File: src/rtl/gpr_wb_arbiter.sv
// Arbitrates the single GPR write port between the pipeline writeback (priority)
// and a small FIFO of long-latency results, tracking outstanding results in a scoreboard.
module gpr_wb_arbiter #(
   parameter int FIFO_DEPTH   = 2,
   parameter int STARVE_LIMIT = 4
) (
   input  logic        clk,
   input  logic        rst_n,
   input  logic        p_wr,
   input  logic [4:0]  p_waddr,
   input  logic [31:0] p_wd,
   input  logic        m_valid,
   output logic        m_ready,
   input  logic [4:0]  m_waddr,
   input  logic [31:0] m_wd,
   input  logic        alloc_en,
   input  logic [4:0]  alloc_addr,
   input  logic [4:0]  chk_addr0,
   input  logic [4:0]  chk_addr1,
   output logic        chk_busy,
   output logic        stall_req,
   output logic        gpr_wr,
   output logic [4:0]  gpr_waddr,
   output logic [31:0] gpr_wd,
   output logic [31:0] pend_mask
);

   localparam int PW = $clog2(FIFO_DEPTH);
   localparam int CW = PW + 1;
   localparam int SW = $clog2(STARVE_LIMIT + 1);

   logic [4:0]    fifo_addr_q [FIFO_DEPTH];
   logic [4:0]    fifo_addr_d [FIFO_DEPTH];
   logic [31:0]   fifo_data_q [FIFO_DEPTH];
   logic [31:0]   fifo_data_d [FIFO_DEPTH];
   logic [PW-1:0] wr_ptr_q, wr_ptr_d;
   logic [PW-1:0] rd_ptr_q, rd_ptr_d;
   logic [CW-1:0] count_q, count_d;
   logic [SW-1:0] starve_cnt_q, starve_cnt_d;
   logic          stall_req_q, stall_req_d;
   logic          gpr_wr_q, gpr_wr_d;
   logic [4:0]    gpr_waddr_q, gpr_waddr_d;
   logic [31:0]   gpr_wd_q, gpr_wd_d;
   logic          clr_pend_q, clr_pend_d;
   logic [4:0]    clr_addr_q, clr_addr_d;
   logic [31:0]   pend_mask_q, pend_mask_d;

   logic          push;
   logic          pop;
   logic          fifo_empty;
   logic [4:0]    head_addr;
   logic [31:0]   head_data;

   assign m_ready    = (count_q != CW'(FIFO_DEPTH));
   assign fifo_empty = (count_q == '0);
   assign push       = m_valid && m_ready;
   assign pop        = !p_wr && !fifo_empty;
   assign head_addr  = fifo_addr_q[rd_ptr_q];
   assign head_data  = fifo_data_q[rd_ptr_q];

   assign chk_busy  = ((chk_addr0 != 5'd0) && pend_mask_q[chk_addr0]) ||
                      ((chk_addr1 != 5'd0) && pend_mask_q[chk_addr1]);
   assign stall_req = stall_req_q;
   assign gpr_wr    = gpr_wr_q;
   assign gpr_waddr = gpr_waddr_q;
   assign gpr_wd    = gpr_wd_q;
   assign pend_mask = pend_mask_q;

   always_comb begin
      fifo_addr_d = fifo_addr_q;
      fifo_data_d = fifo_data_q;
      wr_ptr_d    = wr_ptr_q;
      rd_ptr_d    = rd_ptr_q;
      count_d     = count_q;
      if (push) begin
         fifo_addr_d[wr_ptr_q] = m_waddr;
         fifo_data_d[wr_ptr_q] = m_wd;
         wr_ptr_d              = wr_ptr_q + PW'(1);
      end
      if (pop) begin
         rd_ptr_d = rd_ptr_q + PW'(1);
      end
      case ({push, pop})
         2'b10:   count_d = count_q + CW'(1);
         2'b01:   count_d = count_q - CW'(1);
         default: count_d = count_q;
      endcase
   end

   // Pipeline always wins; the buffered result only drains on otherwise idle cycles.
   always_comb begin
      gpr_wr_d    = 1'b0;
      gpr_waddr_d = gpr_waddr_q;
      gpr_wd_d    = gpr_wd_q;
      clr_pend_d  = 1'b0;
      clr_addr_d  = clr_addr_q;
      if (p_wr) begin
         gpr_wr_d    = 1'b1;
         gpr_waddr_d = p_waddr;
         gpr_wd_d    = p_wd;
      end else if (pop) begin
         gpr_wr_d    = 1'b1;
         gpr_waddr_d = head_addr;
         gpr_wd_d    = head_data;
         clr_pend_d  = 1'b1;
         clr_addr_d  = head_addr;
      end
   end

   always_comb begin
      starve_cnt_d = starve_cnt_q;
      if (pop || fifo_empty) begin
         starve_cnt_d = '0;
      end else if (starve_cnt_q < SW'(STARVE_LIMIT)) begin
         starve_cnt_d = starve_cnt_q + SW'(1);
      end
      stall_req_d = (starve_cnt_d >= SW'(STARVE_LIMIT));
   end

   // The clear lands together with the register-file commit; a same-edge allocate wins.
   always_comb begin
      pend_mask_d = pend_mask_q;
      if (clr_pend_q) begin
         pend_mask_d[clr_addr_q] = 1'b0;
      end
      if (alloc_en && (alloc_addr != 5'd0)) begin
         pend_mask_d[alloc_addr] = 1'b1;
      end
   end

   always_ff @(posedge clk or negedge rst_n) begin
      if (!rst_n) begin
         for (int i = 0; i < FIFO_DEPTH; i++) begin
            fifo_addr_q[i] <= '0;
            fifo_data_q[i] <= '0;
         end
         wr_ptr_q     <= '0;
         rd_ptr_q     <= '0;
         count_q      <= '0;
         starve_cnt_q <= '0;
         stall_req_q  <= 1'b0;
         gpr_wr_q     <= 1'b0;
         gpr_waddr_q  <= '0;
         gpr_wd_q     <= '0;
         clr_pend_q   <= 1'b0;
         clr_addr_q   <= '0;
         pend_mask_q  <= '0;
      end else begin
         fifo_addr_q  <= fifo_addr_d;
         fifo_data_q  <= fifo_data_d;
         wr_ptr_q     <= wr_ptr_d;
         rd_ptr_q     <= rd_ptr_d;
         count_q      <= count_d;
         starve_cnt_q <= starve_cnt_d;
         stall_req_q  <= stall_req_d;
         gpr_wr_q     <= gpr_wr_d;
         gpr_waddr_q  <= gpr_waddr_d;
         gpr_wd_q     <= gpr_wd_d;
         clr_pend_q   <= clr_pend_d;
         clr_addr_q   <= clr_addr_d;
         pend_mask_q  <= pend_mask_d;
      end
   end

endmodule

File: config.mk
export PLATFORM = ihp-sg13g2
export DESIGN_NAME = gpr_wb_arbiter
export DESIGN_NICKNAME = d
export VERILOG_FILES = /design/src/rtl/gpr_wb_arbiter.sv
export SDC_FILE = /design/constraint.sdc
export NUM_CORES = 1
export LEC_CHECK = 0
export BUFFER_PORTS_ARGS = -buffer_cell sg13g2_buf_2
export CORE_MARGIN = 24
export CORE_UTILIZATION = 55
export CTS_CLUSTER_DIAMETER = 60
export DETAILED_ROUTE_END_ITERATION = 16
export PLACE_DENSITY_LB_ADDON = 0.25
export SETUP_SLACK_MARGIN = 0.02
export SLEW_MARGIN = 25
export SYNTH_ARGS = -nofsm -noshare
export SYNTH_HDL_FRONTEND = slang
export SYNTH_SLANG_ARGS = --single-unit
File: constraint.sdc
create_clock -name clk -period 1.2 [get_ports clk]
set_clock_uncertainty 0.05 [all_clocks]
set_input_delay 0.12 -clock clk [delete_from_list [all_inputs] [get_ports clk]]
set_output_delay 0.12 -clock clk [all_outputs]
set_load 0.01 [all_outputs]
==> results of run 1 <==
## kinds of logic after synthesis
| kind of cell | Yosys count |
|---|---|
| mux | 97 |
| simple gates | 186 |
| buf+inv | 59 |
| flops | 157 |
| xor+xnor | 3 |
| compound gates | 186 |
## sequential cells by signal, summed over array words and instances (netlist names)
| signal | cells |
|---|---|
| gpr_wd | 32 |
| stall_req | 1 |
| fifo_addr_q | 10 |
| fifo_data_q | 64 |
| gpr_waddr | 5 |
| clr_pend_q | 1 |
| count_q | 2 |
| starve_cnt_q | 2 |
| rd_ptr_q | 1 |
| gpr_wr | 1 |
| clr_addr_q | 5 |
| pend_mask | 32 |
| wr_ptr_q | 1 |
## stage by stage
step	setup TNS, ns	setup slack (ns)	hold WS [ns]	instances
after global routing	-0.327	-0.327	0.0493	1038
after detailed placement	0	0.00773	0.224	898
after CTS	-0.259	-0.259	0.0501	1038
final	-0.239	-0.239	0.0687	1038
after floorplan	0	0.242	0.167	688
after global placement	0	0.0504	0.219	896
## power by group
part | internal (W) | switching (W) | total (W)
sequential | 0.0102 | 0.00108 | 0.0113
combinational | 0.00285 | 0.00240 | 0.00525
clock | 0.00396 | 0.00177 | 0.00573
## worst reg2reg max path: cells and delay by family, from the launching register on
kind	cells	stage delay, ns
buffers and inverters	3	0.32
flip-flops	1	0.22
multiplexers	1	0.19
AND/OR/NAND/NOR	3	0.23
## worst paths after layout
| kind | start | endpoint | slack (ns) | cells after the start |
|---|---|---|---|---|
| max in group asynchronous | rst_n | fifo_addr_q[2] | 0.43 | 5 |
| min in group asynchronous | rst_n | fifo_data_q[57] | 0.09 | 2 |
| worst min register to register | pend_mask[0] | pend_mask[0] | 0.22 | 2 |
| worst max-delay path | pend_mask[23] | chk_busy | -0.24 | 5 |
| worst max register to register | count_q[0] | fifo_data_q[51] | 0.09 | 7 |
| worst min-delay path | alloc_addr[0] | pend_mask[11] | 0.07 | 3 |
## what timing repair did
item	CTS	global route
pin swaps	2	0
setup buffers	7	0
setup endpoints to repair	1	54
endpoints found under the hold margin	139	0
hold buffers	81	0
gates resized for setup	7	9
gates cloned	0	0
## routing by layer
layer	global-route usage (%)	routed length (µm)
Metal2	26.7	17700
Metal3	15.2	13700
Metal4	0.565	1390
Metal5	0	0
## area by class of cell
class                   count  share of cell area (%)
flip-flops and latches    157                    42.1
multi-input cells         472                    28.8
repair buffers            345                    20.4
clock buffers              49                    8.21
inverters                  12                   0.366
clock inverters             3                  0.0891
## layout by cell type (no fill, tap or decap)
cell,count
mux2_1,86
nand2_2,4
xor2_1,1
a21oi_1,70
dfrbpq_1,146
buf_8,41
nand2_1,89
buf_2,199
or2_1,3
nand3_1,10
nand3b_1,1
or4_1,1
dfrbpq_2,11
xnor2_1,2
a22oi_1,5
o21ai_1,107
nand2b_1,40
inv_1,14
nor2b_1,14
a221oi_1,4
buf_16,16
nor2_2,1
buf_1,55
nor4_1,2
and4_1,1
dlygate4sd3_1,81
inv_2,1
nor2_1,9
nor3_1,8
buf_4,2
mux2_2,1
mux4_1,10
nand4_1,1
nor3_2,2
==> flow_summary_export.csv, run 1 <==
group,metric,value,unit
placed_design,gp_congestion,0.577,
yosys,synth_area_leader_cell,"dfrbpq_1",
critical_path,crit_slowest_cell,"dfrbpq_2",
clock_tree,cts_buffer_depth,3,
global_routing,grt_pass1_wl,49700,µm
clock_tree,clockRootBuffer,"buf_8",
sta,rsz0062_at_grt,"yes",
critical_path,cp.required,1.03,ns
yosys,yosysSeqAreaShare,56.0,%
finish,drive_gt1_share,26.8,%
placed_design,portBuffers,166,
sta,finalSetupViolCount,1,
yosys,synth_area_leaders,"dfrbpq_1, mux2_1, o21ai_1",
yosys,synth_comb_area_leader,"multiplexers",
placed_design,hpwlAfterDp,23700,µm
finish,fin_util,74.9,%
yosys,yosys_register_bits,157,
pwr,total_power,0.0223,W
run_status,run_status,"finished, violations left",
sta,worst_slew_pin_slew,0.339,ns
finish,n_antenna_cell,0,
critical_path,worstPathCellList,"mux4_1 > mux2_1 > a221oi_1 > nand3_1 > buf_2",
finish,design_area,18300,µm²
yosys,avgSynthCellArea,19.9,µm²
yosys,yosys.cell_types.count,32,
die,rows,41,
job,cap_violations,0,
pwr,p_per_area,1220,nW/µm²
hold_path,hp-class,"in -> reg",
pwr,leakagePower,563,nW
critical_path,worst_setup_path_end_kind,"output pin",
die,taps,0,
critical_path,crit_family,"multiplexers",
detailed_routing,drc,0,
sta,postLayoutSetupSlackWorst,-0.239,ns
yosys,synth_top_area_share,56.0,%
detailed_routing,first_pass_iters,4,
detailed_routing,ant_nets,0,
global_routing,grt_max_degree,17,
yosys,yosysWarnings,1,
finish,nNetsFinal,1131,
clock_tree,numCtsBuffers,49,
run_status,violations,"max-fanout violations, negative setup slack",
finish,regArea,7710,µm²
global_routing,track_usage,10.3,%
global_routing,grt_pass1_vias,6905,
pwr,max-vdd-ir-drop,17000,µV
sta,fin_crit,1.44,ns
detailed_routing,finalWirelength,32800,µm
critical_path,crit_fanout,2,
critical_path,max_stage_delay,0.19,ns
clock_tree,htree_levels,5,
finish,syn2layout_area_growth,33.5,%
critical_path,start_kind,"register",
global_routing,grt.overflow.total,0,
sta,slew_violations,0,
die,die-width,206,µm
yosys,synthSimpleGateAreaFrac,11.3,%
sta,timing.final.crit_share,120,%
clock_tree,cts_tree,"built",
yosys,synth.net_count,782,
clock_tree,cts_sinks,157,
yosys,synthFlopType,"dfrbpq_1",
detailed_routing,viasPerCell,6.34,
yosys,synthesis.instances,688,
sta,final_hold_viol_count,0,
global_routing,antenna_found_initial,0,
detailed_routing,wl_per_cell,31.6,µm
placed_design,dpl_cell_area,15400,µm²
critical_path,cp.arrival,1.27,ns
die,io_pins,167,
yosys,synth.most_common_cell,"dfrbpq_1",
clock_tree,clk_pin_slew,0.03,ns
clock_tree,clock_latency,0.37,ns
sta,timing.fmax,695,MHz
yosys,synth_xor_area_share,0.317,%
die,die-height,206,µm
yosys,synth_area,13700,µm²
detailed_routing,first_iter_violations,498,
finish,n_fill_cell,977,
critical_path,worstSetupPathType,"reg -> out",
detailed_routing,num_vias,6585,
die,core,24500,µm²
yosys,synth_commonest_cells,"dfrbpq_1, o21ai_1, nand2_1",
yosys,synthMuxAreaShare,14.3,%
finish,multi_input_area,5280,µm²
die,start_util,56.1,%
die,die_area,42400,µm²
sta,drv_fanout,1,
yosys,synth_compound_area_share,12.5,%
critical_path,cp_num_buf_inv,1,
sta,max_slew_margin,86.5,%
Note: power is estimated with default switching activity, not from simulation.
==> run 2: changes to the inputs <==
--- a/config.mk
+++ b/config.mk
@@ -12,6 +12,7 @@
 export DETAILED_ROUTE_END_ITERATION = 16
 export PLACE_DENSITY_LB_ADDON = 0.25
 export SETUP_SLACK_MARGIN = 0.02
+export SKIP_LAST_GASP = 1
 export SLEW_MARGIN = 25
 export SYNTH_ARGS = -nofsm -noshare
 export SYNTH_HDL_FRONTEND = slang
==> run 2 against run 1 <==
Effect of this change: the flow still finishes with violations (max-fanout violations, negative setup slack); sequential cell count stayed put; clock power hardly changed; routed wire length hardly changed; count of clock-buffer cells in the layout stayed put; non-clock buffer count stayed put; power hardly changed; first-iteration DRC count is 1.2% higher; final area hardly changed; fmax hardly changed; critical path type unchanged; highest routed layer is now Metal5.
==> flow_summary_export.csv, run 2 (synthesis results as in run 1) <==
group,metric,value,unit
die,core,24500,µm²
die,io_pins,167,
clock_tree,cts_tree,"built",
finish,largest_register_ffs,64,
pwr,p_seq_share,50.7,%
pwr,p_comb_share,23.5,%
die,die_area,42400,µm²
die,die-width,206,µm
sta,rsz0062_at_grt,"yes",
critical_path,worst_setup_path_end_kind,"output pin",
finish,drive_gt1_share,26.7,%
sta,finalSetupViolCount,1,
sta,tns,-0.240,ns
critical_path,start_kind,"register",
detailed_routing,drc,0,
run_status,violations,"max-fanout violations, negative setup slack",
critical_path,crit_slowest_cell,"dfrbpq_2",
critical_path,crit_fanout,2,
finish,regMostFlops,"fifo_data_q",
die,rows,41,
finish,n_fill_cell,978,
sta,max_slew_margin,86.5,%
global_routing,grt_pass1_wl,49700,µm
global_routing,grt_pass1_vias,6905,
finish,final_cell_mix,"buf_2, dfrbpq_1, o21ai_1",
sta,postLayoutSetupSlackWorst,-0.240,ns
pwr,leakagePower,563,nW
finish,syn2layout_area_growth,33.5,%
clock_tree,clock_latency,0.37,ns
detailed_routing,wl_metal4,1500,µm
sta,final_hold_viol_count,0,
finish,nNetsFinal,1131,
die,taps,0,
global_routing,antenna_found_initial,0,
placed_design,hpwlAfterDp,23700,µm
pwr,swShare,23.6,%
clock_tree,numCtsBuffers,49,
critical_path,max_stage_delay,0.19,ns
sta,timing.fmax,695,MHz
die,start_util,56.1,%
sta,fin_crit,1.44,ns
clock_tree,clockRootBuffer,"buf_8",
sta,timing.final.crit_share,120,%
clock_tree,htree_levels,5,
critical_path,worstSetupPathType,"reg -> out",
pwr,p_clk_share,25.7,%
clock_tree,cts_sinks,157,
global_routing,grt.overflow.total,0,
sta,worst_slew_pin_slew,0.339,ns
sta,drv_fanout,1,
placed_design,post-place-ws,0.00773,ns
pwr,max-vdd-ir-drop,17000,µV
die,die-height,206,µm
detailed_routing,viasPerCell,6.36,
finish,n_antenna_cell,0,
detailed_routing,wl_per_cell,31.6,µm
pwr,total_power,0.0223,W
detailed_routing,first_pass_iters,4,
critical_path,cp.required,1.03,ns
finish,final_common_cell,"buf_2",
job,cap_violations,0,
detailed_routing,wl_metal3,13600,µm
critical_path,cp.arrival,1.27,ns
sta,slew_violations,0,
placed_design,portBuffers,166,
detailed_routing,finalWirelength,32800,µm
global_routing,grt_max_degree,17,
placed_design,gp_congestion,0.577,
detailed_routing,num_vias,6599,
pwr,p_int,0.0170,W
clock_tree,clk_pin_slew,0.03,ns
pwr,p_switching,0.00525,W
clock_tree,cts_buffer_depth,3,
hold_path,hp-class,"in -> reg",
pwr,p_per_area,1220,nW/µm²
run_status,run_status,"finished, violations left",
global_routing,track_usage,10.3,%
detailed_routing,first_iter_violations,504,
critical_path,worstPathCellList,"mux4_1 > mux2_1 > a221oi_1 > nand3_1 > buf_2",
detailed_routing,ant_nets,0,
detailed_routing,wl_metal2,17600,µm
[run 2: cell count changes in the layout (fill, tap and decap cells not counted)]
cell | before | now
dfrbpq_1 | 146 | 147
dfrbpq_2 | 11 | 10
[run 2: cell type report]
class / instances / area (µm²) / share of cell area (%)
Clock inverter: 3 / 16.3 / 0.0891
Timing Repair Buffer: 345 / 3740 / 20.4
Sequential cell: 157 / 7710 / 42.1
Inverter: 12 / 67.1 / 0.366
Multi-Input combinational cell: 472 / 5280 / 28.8
Clock buffer: 49 / 1500 / 8.21
[run 2: path summary, 6_finish.rpt]
| kind | from | to | slack, ns | depth (start not counted) |
|---|---|---|---|---|
| setup / recovery | pend_mask[23] | chk_busy | -0.24 | 5 |
| hold / removal | alloc_addr[0] | pend_mask[11] | 0.07 | 3 |
| setup reg to reg | count_q[0] | fifo_data_q[51] | 0.09 | 7 |
| hold reg to reg | pend_mask[0] | pend_mask[0] | 0.22 | 2 |
| max in group asynchronous | rst_n | fifo_addr_q[2] | 0.43 | 5 |
| min in group asynchronous | rst_n | fifo_data_q[57] | 0.09 | 2 |
[run 2: critical path, delay by kind of cell, from the launching register on]
kind / cells / cell delay (ns)
AOI/OAI and AO/OA: 1 / 0.16
and+or+nand+nor: 1 / 0.10
buffers and inverters: 1 / 0.11
DFF: 1 / 0.19
muxes: 2 / 0.33
[run 2: routing by layer]
| metal | GRT usage [%] | share of wire [%] | up-vias |
|---|---|---|---|
| Metal2 | 26.7 | 54 | 3120 |
| Metal3 | 15.2 | 42 | 225 |
| Metal4 | 0.565 | 4.6 | 4 |
| Metal1 | - | - | 3250 |
| Metal5 | 0 | 0.088 | - |
[run 2: metrics by stage]
step	std cells	cell area (µm²)	util [%]	hold WS, ns
5_1_grt	1038	18300	74.8	0.0493
3_5_place_dp	898	15400	62.8	0.224
3_3_place_gp	896	15400	62.8	0.219
2_1_floorplan	688	13700	-	0.167
6_report	1038	18300	74.8	0.0685
4_1_cts	1038	18300	74.7	0.0501
[run 2: repair_timing]
item	CTS	global route
endpoints found under the setup margin	1	54
pin swaps	2	0
endpoints found under the hold margin	139	0
setup buffers	7	0
resized for setup	7	8
hold buffers	81	0
[run 2: power by group through the flow]
| stage | combinational [W] | clock [W] | sequential [W] |
|---|---|---|---|
| 2_1_floorplan | 0.00313 | 0 | 0.0111 |
| 3_3_place_gp | 0.00476 | 0 | 0.0112 |
| 3_5_place_dp | 0.00492 | 0 | 0.0113 |
| 4_1_cts | 0.00521 | 0.00573 | 0.0113 |
| 5_1_grt | 0.00571 | 0.00601 | 0.0115 |
| 6_report | 0.00524 | 0.00573 | 0.0113 |
